`config.mk`:
```
export PLATFORM = asap7
export DESIGN_NAME = control_sequencer_flat
export DESIGN_NICKNAME = d
export VERILOG_FILES = /design/src/rtl/cpu_pkg.sv /design/src/rtl/control_sequencer_if.sv /design/src/rtl/instr_decoder.sv /design/src/rtl/control_sequencer.sv /design/src/flat_wrapper.sv
export SDC_FILE = /design/constraint.sdc
export NUM_CORES = 1
export LEC_CHECK = 0
export ABC_AREA = 0
export BUFFER_PORTS_ARGS = -buffer_cell BUFx3_ASAP7_75t_R
export CORE_MARGIN = 2
export CORE_UTILIZATION = 50
export CORNER = BC
export CTS_BUF_LIST = BUFx16f_ASAP7_75t_R
export CTS_CLUSTER_DIAMETER = 30
export DETAILED_ROUTE_END_ITERATION = 10
export MAX_ROUTING_LAYER = M5
export PLACE_DENSITY = 0.82
export SYNTH_ARGS = -nofsm -noshare
export SYNTH_HDL_FRONTEND = slang
export SYNTH_SLANG_ARGS = --single-unit
```
`constraint.sdc`:
```
# times in ps, capacitances in fF
create_clock -name one_shot_clock -period 240 [get_ports one_shot_clock]
set_clock_uncertainty 20 [all_clocks]
set_input_delay 24 -clock one_shot_clock [delete_from_list [all_inputs] [get_ports one_shot_clock]]
set_output_delay 24 -clock one_shot_clock [all_outputs]
set_load 2 [all_outputs]
```
`src/rtl/cpu_pkg.sv`:
```
// Shared encodings for the single-step processor: FSM states, opcodes,
// destination fields and the decoded-instruction record.
package cpu_pkg;

   typedef enum logic [2:0] {
      ST_FETCH     = 3'd0,
      ST_DECODE    = 3'd1,
      ST_EXECUTE   = 3'd2,
      ST_WRITEBACK = 3'd3,
      ST_HALT      = 3'd4
   } state_e;

   localparam logic [3:0] OP_ADD   = 4'd0;
   localparam logic [3:0] OP_SUB   = 4'd1;
   localparam logic [3:0] OP_MUL   = 4'd2;
   localparam logic [3:0] OP_DIV   = 4'd3;
   localparam logic [3:0] OP_SHL   = 4'd4;
   localparam logic [3:0] OP_SHR   = 4'd5;
   localparam logic [3:0] OP_SQA   = 4'd6;
   localparam logic [3:0] OP_SQB   = 4'd7;
   localparam logic [3:0] OP_STORE = 4'd8;
   localparam logic [3:0] OP_LDA   = 4'd9;
   localparam logic [3:0] OP_LDB   = 4'd10;
   localparam logic [3:0] OP_OUT   = 4'd11;
   localparam logic [3:0] OP_HALT  = 4'd15;

   localparam logic [1:0] DEST_A = 2'b00;
   localparam logic [1:0] DEST_B = 2'b01;

   // Source selected onto the write bus during EXECUTE
   typedef enum logic [2:0] {
      WS_HOLD = 3'd0,
      WS_ALU  = 3'd1,
      WS_SWA  = 3'd2,
      WS_SWB  = 3'd3,
      WS_AREG = 3'd4,
      WS_BREG = 3'd5
   } wsrc_e;

   typedef struct packed {
      logic  is_alu;
      wsrc_e wsrc;
      logic  lat_a;
      logic  lat_b;
      logic  lat_o;
      logic  is_halt;
   } dec_t;

endpackage

```
`src/rtl/control_sequencer_if.sv`:
```
// Sequencer <-> datapath/ROM signal bundle. The sequencer is the master;
// the datapath, ROM and switches form the slave side.
interface control_sequencer_if #(
   parameter int DATA_W = 8,
   parameter int ADDR_W = 8
);
   logic              run;
   logic [DATA_W-1:0] instr;
   logic [DATA_W-1:0] sw_a;
   logic [DATA_W-1:0] sw_b;
   logic [DATA_W-1:0] a_reg;
   logic [DATA_W-1:0] b_reg;
   logic [DATA_W-1:0] alu_out;
   logic [ADDR_W-1:0] pc;
   logic [DATA_W-1:0] ir;
   logic [3:0]        alu_sel;
   logic [DATA_W-1:0] w_bus;
   logic              latch_a;
   logic              latch_b;
   logic              latch_o;
   logic [2:0]        state;
   logic              halted;

   modport master (
      input  run, instr, sw_a, sw_b, a_reg, b_reg, alu_out,
      output pc, ir, alu_sel, w_bus, latch_a, latch_b, latch_o, state, halted
   );

   modport slave (
      output run, instr, sw_a, sw_b, a_reg, b_reg, alu_out,
      input  pc, ir, alu_sel, w_bus, latch_a, latch_b, latch_o, state, halted
   );
endinterface

```
`src/rtl/instr_decoder.sv`:
```
// Combinational instruction decode: opcode and destination field (ir[7:2])
// to ALU/halt flags, write-bus source and register strobe selection.
module instr_decoder
   import cpu_pkg::*;
(
   input  logic [5:0] op_dest_i,
   output dec_t       dec_o
);

   logic [3:0] op_s;
   logic [1:0] dest_s;

   assign op_s   = op_dest_i[5:2];
   assign dest_s = op_dest_i[1:0];

   // Decode opcode into control fields; ir[3]==1 targets no register
   always_comb begin
      dec_o      = '0;
      dec_o.wsrc = WS_HOLD;
      case (op_s)
         OP_ADD, OP_SUB, OP_MUL, OP_DIV,
         OP_SHL, OP_SHR, OP_SQA, OP_SQB: begin
            dec_o.is_alu = 1'b1;
         end
         OP_STORE: begin
            dec_o.wsrc  = WS_ALU;
            dec_o.lat_a = (dest_s == DEST_A);
            dec_o.lat_b = (dest_s == DEST_B);
         end
         OP_LDA: begin
            dec_o.wsrc  = WS_SWA;
            dec_o.lat_a = (dest_s == DEST_A);
            dec_o.lat_b = (dest_s == DEST_B);
         end
         OP_LDB: begin
            dec_o.wsrc  = WS_SWB;
            dec_o.lat_b = 1'b1;
         end
         OP_OUT: begin
            dec_o.wsrc  = (dest_s == DEST_A) ? WS_AREG : WS_BREG;
            dec_o.lat_o = 1'b1;
         end
         OP_HALT: begin
            dec_o.is_halt = 1'b1;
         end
         default: begin
            dec_o.wsrc = WS_HOLD;
         end
      endcase
   end

endmodule

```
`src/rtl/control_sequencer.sv`:
```
// Fetch/decode/execute/writeback controller: owns PC, IR, ALU select and the
// write bus, and pulses one register strobe per instruction in WRITEBACK.
module control_sequencer
   import cpu_pkg::*;
#(
   parameter int DATA_W = 8,
   parameter int ADDR_W = 8
) (
   input  logic                one_shot_clock,
   input  logic                reset,
   control_sequencer_if.master bus
);

   state_e            state_q, state_d;
   logic [ADDR_W-1:0] pc_q, pc_d;
   logic [DATA_W-1:0] ir_q, ir_d;
   logic [3:0]        alu_sel_q, alu_sel_d;
   logic [DATA_W-1:0] w_bus_q, w_bus_d;
   logic              step_s;
   dec_t              dec_s;

   instr_decoder u_dec (
      .op_dest_i (ir_q[7:2]),
      .dec_o     (dec_s)
   );

   assign step_s = bus.run && (state_q != ST_HALT);

   // State register
   always_ff @(posedge one_shot_clock) begin
      if (reset) begin
         state_q <= ST_FETCH;
      end else begin
         state_q <= state_d;
      end
   end

   // Next-state logic; HALT is terminal until reset
   always_comb begin
      state_d = state_q;
      if (step_s) begin
         case (state_q)
            ST_FETCH:     state_d = ST_DECODE;
            ST_DECODE:    state_d = dec_s.is_halt ? ST_HALT : ST_EXECUTE;
            ST_EXECUTE:   state_d = ST_WRITEBACK;
            ST_WRITEBACK: state_d = ST_FETCH;
            default:      state_d = ST_HALT;
         endcase
      end else begin
         state_d = state_q;
      end
   end

   // Datapath-register next values and combinational outputs
   always_comb begin
      pc_d        = pc_q;
      ir_d        = ir_q;
      alu_sel_d   = alu_sel_q;
      w_bus_d     = w_bus_q;
      bus.latch_a = 1'b0;
      bus.latch_b = 1'b0;
      bus.latch_o = 1'b0;
      bus.halted  = (state_q == ST_HALT);
      if (step_s) begin
         case (state_q)
            ST_FETCH: begin
               ir_d = bus.instr;
            end
            ST_DECODE: begin
               // Non-ALU ops keep the last select so a later store sees its result
               if (dec_s.is_alu) begin
                  alu_sel_d = ir_q[7:4];
               end else begin
                  alu_sel_d = alu_sel_q;
               end
            end
            ST_EXECUTE: begin
               case (dec_s.wsrc)
                  WS_ALU:  w_bus_d = bus.alu_out;
                  WS_SWA:  w_bus_d = bus.sw_a;
                  WS_SWB:  w_bus_d = bus.sw_b;
                  WS_AREG: w_bus_d = bus.a_reg;
                  WS_BREG: w_bus_d = bus.b_reg;
                  default: w_bus_d = w_bus_q;
               endcase
            end
            ST_WRITEBACK: begin
               pc_d        = pc_q + {{(ADDR_W-1){1'b0}}, 1'b1};
               bus.latch_a = dec_s.lat_a;
               bus.latch_b = dec_s.lat_b;
               bus.latch_o = dec_s.lat_o;
            end
            default: begin
               pc_d = pc_q;
            end
         endcase
      end else begin
         pc_d = pc_q;
      end
   end

   // Registered datapath outputs
   always_ff @(posedge one_shot_clock) begin
      if (reset) begin
         pc_q      <= {ADDR_W{1'b0}};
         ir_q      <= {DATA_W{1'b0}};
         alu_sel_q <= 4'd0;
         w_bus_q   <= {DATA_W{1'b0}};
      end else begin
         pc_q      <= pc_d;
         ir_q      <= ir_d;
         alu_sel_q <= alu_sel_d;
         w_bus_q   <= w_bus_d;
      end
   end

   assign bus.pc      = pc_q;
   assign bus.ir      = ir_q;
   assign bus.alu_sel = alu_sel_q;
   assign bus.w_bus   = w_bus_q;
   assign bus.state   = state_q;

endmodule

```
`src/flat_wrapper.sv`:
```
// flat-port wrapper written by rule: the top's interface ports become plain ports
module control_sequencer_flat import cpu_pkg::*;
#(
   parameter int DATA_W = 8,
   parameter int ADDR_W = 8
)
  (one_shot_clock, reset, bus_run, bus_instr, bus_sw_a, bus_sw_b, bus_a_reg, bus_b_reg, bus_alu_out, bus_pc, bus_ir, bus_alu_sel, bus_w_bus, bus_latch_a, bus_latch_b, bus_latch_o, bus_state, bus_halted);
  control_sequencer_if #(.DATA_W(DATA_W), .ADDR_W(ADDR_W)) bus_i ();
  input  logic one_shot_clock;
  input  logic reset;
  input wire logic [$bits(bus_i.run)-1:0] bus_run;
  input wire logic [$bits(bus_i.instr)-1:0] bus_instr;
  input wire logic [$bits(bus_i.sw_a)-1:0] bus_sw_a;
  input wire logic [$bits(bus_i.sw_b)-1:0] bus_sw_b;
  input wire logic [$bits(bus_i.a_reg)-1:0] bus_a_reg;
  input wire logic [$bits(bus_i.b_reg)-1:0] bus_b_reg;
  input wire logic [$bits(bus_i.alu_out)-1:0] bus_alu_out;
  output wire logic [$bits(bus_i.pc)-1:0] bus_pc;
  output wire logic [$bits(bus_i.ir)-1:0] bus_ir;
  output wire logic [$bits(bus_i.alu_sel)-1:0] bus_alu_sel;
  output wire logic [$bits(bus_i.w_bus)-1:0] bus_w_bus;
  output wire logic [$bits(bus_i.latch_a)-1:0] bus_latch_a;
  output wire logic [$bits(bus_i.latch_b)-1:0] bus_latch_b;
  output wire logic [$bits(bus_i.latch_o)-1:0] bus_latch_o;
  output wire logic [$bits(bus_i.state)-1:0] bus_state;
  output wire logic [$bits(bus_i.halted)-1:0] bus_halted;
  assign bus_i.run = bus_run;
  assign bus_i.instr = bus_instr;
  assign bus_i.sw_a = bus_sw_a;
  assign bus_i.sw_b = bus_sw_b;
  assign bus_i.a_reg = bus_a_reg;
  assign bus_i.b_reg = bus_b_reg;
  assign bus_i.alu_out = bus_alu_out;
  assign bus_pc = bus_i.pc;
  assign bus_ir = bus_i.ir;
  assign bus_alu_sel = bus_i.alu_sel;
  assign bus_w_bus = bus_i.w_bus;
  assign bus_latch_a = bus_i.latch_a;
  assign bus_latch_b = bus_i.latch_b;
  assign bus_latch_o = bus_i.latch_o;
  assign bus_state = bus_i.state;
  assign bus_halted = bus_i.halted;
  control_sequencer #(.DATA_W(DATA_W), .ADDR_W(ADDR_W)) u_core (.one_shot_clock(one_shot_clock), .reset(reset), .bus(bus_i));
endmodule
```
# Word level (Yosys, flattened, before mapping)
# Cells that the tools add are included.
# word_totals
register_bits	31
out_inout_bits	35
elab_cells	56
input_bits	51
# op_classes
n_reduce_logical	11
n_eq_ne	23
mux	16
addsub	1
# op_table
operator	n
$pmux W8 S5	1
$pmux W3 S4	2
$eq A4 B4 Y1 const B	5
$eq A4 B3 Y1 const B	4
$eq A3 B2 Y1 const B	4
$mux W1	11
$eq A3 B3 Y1 const B	3
$add A8 B1 Y8 const B	1
$eq A4 B2 Y1 const B	2
$reduce_or A8 Y1	1
$eq A3 B1 Y1 const B	2
$reduce_and A3 Y1	2
$reduce_bool A5 Y1	1
$eq A4 B1 Y1 const B	1
$logic_not A4 Y1	1
$reduce_and A2 Y1	2
$logic_not A3 Y1	1
$mux W3	1
$ne A3 B3 Y1 const B	1
$eq A2 B1 Y1 const B	1
$logic_not A2 Y1	1
$pmux W1 S2	1
$reduce_or A2 Y1	1
$logic_and A1 B1 Y1	1

# Depth between registers and ports, before layout
# Gate-level depths: netlist (run 1).
# logic_depth
word_depth	6
ltp_mapped	7

# Modules after synthesis
# Synthesis (run 1) repeated with hierarchy kept, for this count alone.
# hier_totals
hier_cells	211
hier_area_um2	26.229
# by_module_without_submodules
module	area_per_inst_um2	cells_each	n_inst	seq_area_each_um2
control_sequencer	24.640	195	1	9.040
instr_decoder	1.589	16	1	0.000

# Worst setup path after synthesis (run 1)
# No wires, ideal clock.
# synth_path
path_type	reg-to-reg
from	register u_core.state_q[0], in the netlist u_core.bus.state[0]
to	register u_core.w_bus_q[1], in the netlist u_core.bus.w_bus[1]
synth_period_minus_slack_ps	190.9
path_slack_ps	49.1
setup_time_ps	6.9
arrival_ps	164.0
required_time_ps	213.1
path_buffers	3
path_stages_with_launch	8
cell_sequence	DFFHQNx1 -> BUFx6f -> NAND2x2 -> OR5x1 -> BUFx6f -> BUFx12f -> OR4x1 -> OA21x2
# synth_via
elab_chain_len	3
elab_cells_between_ends	4
cone_classes	eq/ne (2); reduce/logical (2)
# synth_lines
item	line_no	text
start: declaration	control_sequencer.sv:14	state_e state_q, state_d;
start signal: assignment	control_sequencer.sv:34	state_q <= state_d;
$ne A3 B3 Y1	control_sequencer.sv:27	assign step_s = bus.run && (state_q != ST_HALT);
$logic_and A1 B1 Y1	control_sequencer.sv:27	
$reduce_and A3 Y1 (no line) (*)	--	
end signal: assignment	control_sequencer.sv:108	w_bus_q <= {DATA_W{1'b0}};
end signal: assignment	control_sequencer.sv:113	w_bus_q <= w_bus_d;
end: declaration	control_sequencer.sv:18	logic [DATA_W-1:0] w_bus_q, w_bus_d;
# Mark *: on every way between the ends. The rest lies on a longest branch, timed or not.
# A chain may end at the register's enable or synchronous reset.

# Worst setup path after layout (run 1)
# layout_path
from	register u_core.state_q[1], in the netlist u_core.bus.state[1]
to	output bus_latch_a
# layout_via
elab_chain_len	3
elab_cells_between_ends	5
cone_classes	eq/ne (2); mux (2); reduce/logical (1)
# layout_lines
item	line_no	text
$eq A3 B2 Y1 / $ne A3 B3 Y1 (equally long branches)	control_sequencer.sv:65, control_sequencer.sv:27	
$mux W1 / $logic_and A1 B1 Y1 (equally long branches)	control_sequencer.sv:65, control_sequencer.sv:27	
$mux W1 (*)	control_sequencer.sv:64	if (step_s) begin
end: declaration	flat_wrapper.sv:22	output wire logic [$bits(bus_i.latch_a)-1:0] bus_latch_a;
# Marked as above.

==> impl_metrics.toml, run 1 <==
[status]
status = "complete, no violations"

[sta]
drv_slew = 0
grt_setup_unrepaired = "false"
period_needed_ps = 231.8
max_slew.worst_pin.slew_ps = 95.75
fin_crit_sh_pct = 96.56
fmax_mhz = 4315
setup_tns_ps = 0
layout_setup_ws_ps = 8.248
hold_viol_final = 0
setup_viol = 0
relSlewSlack_pct = 70.08

[global_route]
grtUsagem3_pct = 12.48
busiest_layer = "M2"
grtUsagem2_pct = 15.02
grt_use_m4_pct = 3.689
grt_pass1_wl_mm = 1.222
grt_max_degree = 25
grt_pass1_vias = 2400
grt-ovfl-total = 0
gr-usage-all-layers_pct = 9.064

[detailed_routing]
final_antenna_net_count = 0
first_iter_violations = 83
viasPerCell = 6.892
drt-total-wl_um = 790
wl_per_cell_um = 2.084
drt_pass1_iterations = 3
route.detailed.drc = 0
vias = 2612

[die]
io-pin-count = 86
die_area_um2 = 133.7
die_w_um = 11.57
core_um2 = 54.72
start_util_pct = 52.31
die_y_um = 11.57
rows = 27

[power]
finalPower_uw = 670.9
vdd_drop_max_v = 0.006462
powerDensity_nw_per_um2 = 17110
p_sw_uw = 165.7
p_int_uw = 505.2
p_sw_share_pct = 24.69
p_leak_uw = 0.02574
seqPwrFrac_pct = 32.0
pwr-share-clk_pct = 48.1
combPwrFrac_pct = 19.8

[placement]
place_inst = 361
gp_routability_congestion = 0.6556
dp_hpwl_um = 616
pre_cts_ws_ps = 32.98
portBuffers = 85
postPlaceCellArea_um2 = 36.42

[cts]
cts_num_sinks = 31
clock_path_buffers = 2
ctsHtreeMaxLevel = 2
cts_setup_buffers = 0
path_clk_slew_ps = 9
cts_root_buf = "BUFx16f"
insertion_delay_ps = 31
numCtsBuffers = 5
tritoncts = "built"

[finish]
drive_gt1_share_pct = 47.69
syn_to_final_growth_pct = 36.98
antenna_cells = 0
nets = 375
stdcell_count = 379
final_area_um2 = 39.21

[worst_setup_path]
critPathArrivalTime_ps = 188
critPathMaxFanout = 8
r2r-end = "u_core.bus.w_bus[7]"
rrSetupSlack_ps = 31
regToRegStartpoint = "u_core.bus.state[2]"
r2r.worst_path.cells = 5
worstSetupPathType = "register to primary output"
cp.required_ps = 196
critPathCaptureType = "primary output"
start_kind = "register"

[yosys]
syn_avg_cell_area_um2 = 0.1223
synth_largest_area_cell = "DFFHQNx1"
synth_area_um2 = 28.62
syn-num-nets = 285
async_reset_ff_share_pct = 0
ys_types = 29
ys_seq_elements = 31
synth_common_cells = "DFFHQNx1, INVx1, AND3x1"
synth_area_leaders = "DFFHQNx1, AND3x1, AND5x1"
ys_seq_area_share_pct = 31.58
yosysTopAreaCellShare_pct = 31.58
synthCells = 234
synth-main-ff-cell = "DFFHQNx1"
yosys_warnings = 1

[min_path]
hp-start = "bus_run"
hold_path_depth = 3
whs_endpoint = "u_core.bus.state[0]"
min_path_type = "primary input to register"

[flow_run]
maxCapViolations = 0
-- timing repair --
| action | 4_1_cts | 5_1_grt |
|---|---|---|
| endpoints found under the setup margin | 0 | 1 |
| hold endpoints to repair | 14 | 0 |
| resized for setup | 0 | 1 |
| hold buffers | 10 | 0 |
-- sequential cells by signal, summed over array words and instances (netlist names) --
| signal | count |
|---|---|
| u_core.bus.w_bus | 8 |
| u_core.bus.state | 3 |
| u_core.bus.alu_sel | 4 |
| u_core.bus.ir | 8 |
| u_core.bus.pc | 8 |
-- through the flow --
| stage | hold WS [ps] | utilization, % |
|---|---|---|
| floorplan | 15.08 | - |
| global placement | 19.01 | 66.56 |
| detailed placement | 19.45 | 66.56 |
| CTS | 1.030 | 71.62 |
| global route | 1.292 | 71.65 |
| finish | 1.056 | 71.65 |
-- cells in the final DEF, fill, tap and decap left out, types with 2 or more instances in the layout --
master,instances
AO31x2,2
OA211x2,16
OR4x1,13
INVx1,31
OR5x1,3
NOR2x1,4
OA31x2,8
AND3x1,26
OA21x2,4
OR3x1,4
AOI21x1,5
INVx2,4
DFFHQNx1,31
AND2x2,5
AO21x1,13
BUFx2,10
AND5x1,19
BUFx3,95
NAND2x1,18
BUFx16f,6
-- layer usage --
layer / wire length, µm / up-vias
M1: - / 1027
M2: 291 / 1345
M3: 337 / 196
M4: 104 / 44
M5: 56 / 0
M6: 0 / 0
M7: 0 / -
-- worst max path at each step --
stage | slack (ps) | start | cells past startpoint | endpoint
floorplan | 49 | u_core.bus.state[0] | 7 | u_core.bus.w_bus[1]
global placement | 35 | u_core.bus.state[2] | 5 | u_core.bus.w_bus[5]
detailed placement | 33 | u_core.bus.state[2] | 5 | u_core.bus.w_bus[5]
CTS | 4 | u_core.bus.state[1] | 4 | bus_latch_a
global route | 5 | u_core.bus.state[1] | 4 | bus_latch_a
finish | 8 | u_core.bus.state[1] | 4 | bus_latch_a
-- layout make-up --
| class | instances | area, µm² |
|---|---|---|
| repair buffers | 105 | 9.040 |
| flip-flops and latches | 31 | 9.040 |
| inverters | 35 | 1.648 |
| clock inverters | 2 | 0.1166 |
| well taps | 54 | 1.575 |
| multi-input cells | 146 | 15.86 |
| fillers | 278 | 15.51 |
| clock buffers | 6 | 1.925 |
-- worst max-delay path, stage by stage, from the launching register on --
cell      delay, ps
DFFHQNx1         52
INVx2            17
AND4x2           39
AND5x1           33
BUFx3            15
-- kinds of logic after synthesis --
family	after synthesis	synth area share, %
AND/OR/NAND/NOR	95	32.25
XOR/XNOR	1	0.5604
buffers and inverters	57	13.04
flip-flops	31	31.58
AO/OA/AOI/OAI	50	22.57
-- power groups by stage --
| stage | logic (µW) | registers [µW] | clock network [µW] |
|---|---|---|---|
| 2_1_floorplan | 90.6 | 216 | 0 |
| 3_5_place_dp | 128 | 219 | 0 |
| 4_1_cts | 133 | 215 | 324 |
| 5_1_grt | 138 | 215 | 330 |
| 6_report | 133 | 215 | 323 |
| 3_3_place_gp | 128 | 219 | 0 |
Note: power is estimated with default switching activity, not from simulation.
==> run 2, diff against run 1 <==
--- a/config.mk
+++ b/config.mk
@@ -8,13 +8,14 @@
 export ABC_AREA = 0
 export BUFFER_PORTS_ARGS = -buffer_cell BUFx3_ASAP7_75t_R
 export CORE_MARGIN = 2
-export CORE_UTILIZATION = 50
+export CORE_UTILIZATION = 46
 export CORNER = BC
 export CTS_BUF_LIST = BUFx16f_ASAP7_75t_R
 export CTS_CLUSTER_DIAMETER = 30
 export DETAILED_ROUTE_END_ITERATION = 10
+export HOLD_SLACK_MARGIN = 10.0
 export MAX_ROUTING_LAYER = M5
-export PLACE_DENSITY = 0.82
+export PLACE_DENSITY = 0.8
 export SYNTH_ARGS = -nofsm -noshare
 export SYNTH_HDL_FRONTEND = slang
 export SYNTH_SLANG_ARGS = --single-unit
==> constraint.sdc (replaced) <==
# times in ps, capacitances in fF
create_clock -name one_shot_clock -period 200 [get_ports one_shot_clock]
set_clock_uncertainty 20 [all_clocks]
set_input_delay 20 -clock one_shot_clock [delete_from_list [all_inputs] [get_ports one_shot_clock]]
set_output_delay 20 -clock one_shot_clock [all_outputs]
set_load 2 [all_outputs]
==> impl_metrics.toml, run 2 (same netlist as run 1, synthesis figures left out) <==
[detailed_routing]
vias = 2737
wl_per_cell_um = 2.051
final_antenna_net_count = 0
route.detailed.drc = 0
drt-total-wl_um = 851
drt_pass1_iterations = 4
viasPerCell = 6.595
first_iter_violations = 110

[worst_setup_path]
worstSetupStartpoint = "u_core.bus.state[0]"
path_cells = "BUFx3 -> NAND2x2 -> OR5x1 -> BUFx6f -> OR4x1 -> OA211x2"
cp.required_ps = 206
critPathArrivalTime_ps = 204
start_kind = "register"
regToRegStartpoint = "u_core.bus.state[0]"
crit_slowest_cell = "DFFHQNx2"
critPathMaxFanout = 16
r2r.worst_path.cells = 6
worstSetupPathType = "register to register"
rrSetupSlack_ps = 2
endpoint = "u_core.bus.w_bus[7]"
critPathCaptureType = "register"
slowest_delay_ps = 43
r2r-end = "u_core.bus.w_bus[7]"

[power]
p_sw_share_pct = 26.37
p_leak_uw = 0.02940
p_sw_uw = 209.1
vdd_drop_max_v = 0.007375
seqPwrFrac_pct = 32.3
p_int_uw = 584.0
combPwrFrac_pct = 23.9
pwr-share-clk_pct = 43.8
powerDensity_nw_per_um2 = 18700

[die]
rows = 28
die_area_um2 = 141.3
die_w_um = 11.89
die_y_um = 11.89
core_um2 = 59.19
io-pin-count = 86
start_util_pct = 48.35

[cts]
ctsHtreeMaxLevel = 2
path_clk_slew_ps = 8
insertion_delay_ps = 31
cts_root_buf = "BUFx16f"
cts_num_sinks = 31
numCtsBuffers = 5
tritoncts = "built"
clock_path_buffers = 2

[global_route]
grt_max_degree = 25
grt_pass1_wl_mm = 1.291
gr-usage-all-layers_pct = 9.376
grt-ovfl-total = 0
grt_pass1_vias = 2688

[finish]
syn_to_final_growth_pct = 48.19
layout_commonest_cell = "BUFx3"
antenna_cells = 0
stdcell_count = 415
nets = 409
drive_gt1_share_pct = 54.04
final_cell_mix = "BUFx3, INVx1, DFFHQNx1, AND3x1, BUFx2"

[sta]
period_needed_ps = 198.0
max_slew.worst_pin.slew_ps = 50.38
drv_slew = 0
relSlewSlack_pct = 84.26
grt_setup_unrepaired = "true"
fmax_mhz = 5050
setup_viol = 0
fin_crit_sh_pct = 99.00
layout_setup_ws_ps = 1.990
hold_viol_final = 0

[min_path]
min_path_type = "primary input to register"

[placement]
portBuffers = 85
pre_cts_ws_ps = 10.17
gp_routability_congestion = 0.6475
place_inst = 373
dp_hpwl_um = 633.3

[flow_run]
maxCapViolations = 0

[status]
status = "complete, no violations"
[run 2: metal layers]
metal	vias to the layer above	GRT usage (%)	wire, µm
M2	1383	14.60	284
M5	0	3.749	75
M7	-	-	0
M4	51	3.562	117
M6	0	-	0
M3	208	13.50	373
M1	1095	-	-
[run 2: per-stage QoR]
step	total power, µW	util, %	TNS [ps]	area, µm²	hold WS, ps
floorplan	368.0	-	0	28.62	11.08
global placement	424.4	63.40	0	37.53	14.18
detailed placement	425.2	63.40	0	37.53	14.26
CTS	785.0	70.34	0	41.64	10.48
global route	810.3	71.65	-3.084	42.41	10.92
finish	793.2	71.65	0	42.41	10.23
[run 2: power groups by stage]
stage / clock network [µW] / registers (µW) / logic [µW]
floorplan: 0 / 259 / 109
global placement: 0 / 261 / 163
detailed placement: 0 / 261 / 164
CTS: 348 / 256 / 181
global route: 357 / 256 / 197
finish: 348 / 256 / 189
[run 2: worst min-delay path by stage]
stage                             from                   to  slack, ps  cells past startpoint
after global routing      bus_b_reg[2]  u_core.bus.w_bus[2]         11                      4
after detailed placement         reset  u_core.bus.state[2]         14                      2
after global placement           reset  u_core.bus.state[2]         14                      2
final                          bus_run  u_core.bus.state[0]         10                      4
after floorplan           bus_instr[0]     u_core.bus.ir[0]         11                      1
after CTS                      bus_run  u_core.bus.state[0]         10                      4
[run 2: area by class of cell]
| type | instances | area (µm²) |
|---|---|---|
| Timing Repair Buffer | 139 | 12.15 |
| Clock inverter | 3 | 0.1895 |
| Fill cell | 319 | 16.78 |
| Inverter | 35 | 1.662 |
| Tap cell | 56 | 1.633 |
| Clock buffer | 5 | 1.604 |
| Multi-Input combinational cell | 146 | 16.10 |
| Sequential cell | 31 | 9.083 |
[run 2: worst max-delay path: cells and delay by family (launching register included)]
kind            cells  cell delay, ps
compound gates      1              22
simple gates        3              67
flops               1              43
buf+inv             2              36
[run 2: repair_timing]
action	4_1_cts	5_1_grt
endpoints found under the hold margin	16	0
setup endpoints to repair	3	7
pin swaps	1	2
resized for setup	6	4
hold buffers	20	0
gates cloned	0	1
setup buffers	6	7
==> run 3, diff against run 2 <==
--- a/config.mk
+++ b/config.mk
@@ -14,7 +14,6 @@
 export CTS_CLUSTER_DIAMETER = 30
 export DETAILED_ROUTE_END_ITERATION = 10
 export HOLD_SLACK_MARGIN = 10.0
-export MAX_ROUTING_LAYER = M5
 export PLACE_DENSITY = 0.8
 export SYNTH_ARGS = -nofsm -noshare
 export SYNTH_HDL_FRONTEND = slang
==> impl_metrics.toml, run 3 (same netlist as run 1, synthesis figures left out) <==
[status]
status = "complete, no violations"

[sta]
relSlewSlack_pct = 84.23
setup_tns_ps = 0
grt_setup_unrepaired = "true"
fin_crit_sh_pct = 99.58
period_needed_ps = 199.2
fmax_mhz = 5021
setup_viol = 0
layout_setup_ws_ps = 0.8360
hold_viol_final = 0
drv_slew = 0
max_slew.worst_pin.slew_ps = 50.47

[worst_setup_path]
crit_slowest_cell = "DFFHQNx1"
critPathCaptureType = "primary output"
worstSetupStartpoint = "u_core.bus.ir[7]"
critPathArrivalTime_ps = 159
path_cells = "INVx1 -> AND2x4 -> AND5x1 -> BUFx3"
cp.required_ps = 160
critPathMaxFanout = 11
worstSetupPathType = "register to primary output"
regToRegStartpoint = "u_core.bus.state[0]"
slowest_delay_ps = 41
start_kind = "register"

[detailed_routing]
final_antenna_net_count = 0
first_iter_violations = 84
route.detailed.drc = 0
wl_per_cell_um = 2.007
drt_pass1_iterations = 4
vias = 2795
drt-total-wl_um = 837
viasPerCell = 6.703

[finish]
final_cell_mix = "BUFx3, INVx1, DFFHQNx1, AND3x1, BUFx2"
nets = 411
antenna_cells = 0
syn_to_final_growth_pct = 47.93
layout_commonest_cell = "BUFx3"
final_util_pct = 71.53
drive_gt1_share_pct = 53.74
stdcell_count = 417

[cts]
cts_root_buf = "BUFx16f"
cts_num_sinks = 31
clock_path_buffers = 2
tritoncts = "built"
insertion_delay_ps = 32
path_clk_slew_ps = 8
ctsHtreeMaxLevel = 2
numCtsBuffers = 5

[die]
die_area_um2 = 141.3
io-pin-count = 86
core_um2 = 59.19
die_y_um = 11.89
rows = 28
die_w_um = 11.89
start_util_pct = 48.35

[global_route]
grt-ovfl-total = 0
grt_max_degree = 25
grt_pass1_wl_mm = 1.287
grt_pass1_vias = 2680
gr-usage-all-layers_pct = 7.020

[placement]
pre_cts_ws_ps = 9.786
gp_routability_congestion = 0.5711
dp_hpwl_um = 638.8
portBuffers = 85
place_inst = 374

[min_path]
min_path_type = "primary input to register"
hp-start = "bus_b_reg[2]"

[power]
p_leak_uw = 0.02945
vdd_drop_max_v = 0.006194
powerDensity_nw_per_um2 = 18660

[flow_run]
maxCapViolations = 0
==> run 3: cell count changes in the layout (fill, tap and decap cells not counted) <==
cell,previous run,this run
AND5x1,18,19
AND5x2,1,0
BUFx3,113,116
BUFx6f,5,4
DFFHQNx1,28,29
DFFHQNx2,3,2
==> run 3: what timing repair did <==
item	CTS	global route
hold buffers	21	0
pin swaps	1	0
setup buffers	3	11
endpoints found under the hold margin	16	0
resized for setup	4	3
setup endpoints to repair	3	5
==> run 3: layout make-up <==
cell class | count | area (µm²)
Clock inverter | 3 | 0.1895
Multi-Input combinational cell | 146 | 15.92
Tap cell | 56 | 1.633
Timing Repair Buffer | 141 | 12.26
Clock buffer | 5 | 1.604
Inverter | 35 | 1.662
Fill cell | 328 | 16.85
Sequential cell | 31 | 9.069
==> run 3: worst max-delay path, delay by kind of cell (launching register included) <==
family | cells | cell delay [ps]
simple gates | 2 | 53
buf+inv | 2 | 32
flops | 1 | 41
==> run 3: where the power goes <==
part	switching (µW)	total, µW	internal [µW]
clock network	114	346	233
registers	7.59	256	248
logic	85.3	188	103
total	206	790	584
==> run 3: metrics by stage <==
| stage | hold slack [ps] | instance area, µm² | power [µW] |
|---|---|---|---|
| 6_report | 11.21 | 42.34 | 790.0 |
| 5_1_grt | 11.10 | 42.34 | 807.4 |
| 4_1_cts | 11.74 | 41.29 | 781.5 |
| 3_5_place_dp | 14.77 | 37.56 | 425.6 |
| 3_3_place_gp | 14.23 | 37.56 | 424.4 |
| 2_1_floorplan | 11.08 | 28.62 | 368.0 |
==> run 3: routing by layer <==
metal / track usage [%] / wire length (µm)
M3: 13.79 / 386
M6: 0 / 0
M7: 0 / 0
M5: 2.656 / 53
M4: 3.677 / 109
M2: 14.17 / 288
==> run 3: final timing paths <==
check	endpoint	slack, ps	cells after the start
setup reg to reg	u_core.bus.w_bus[3]	3	6
hold reg to reg	u_core.bus.pc[3]	21	1
hold / removal	u_core.bus.w_bus[2]	11	4
setup / recovery	bus_latch_a	0.8	4
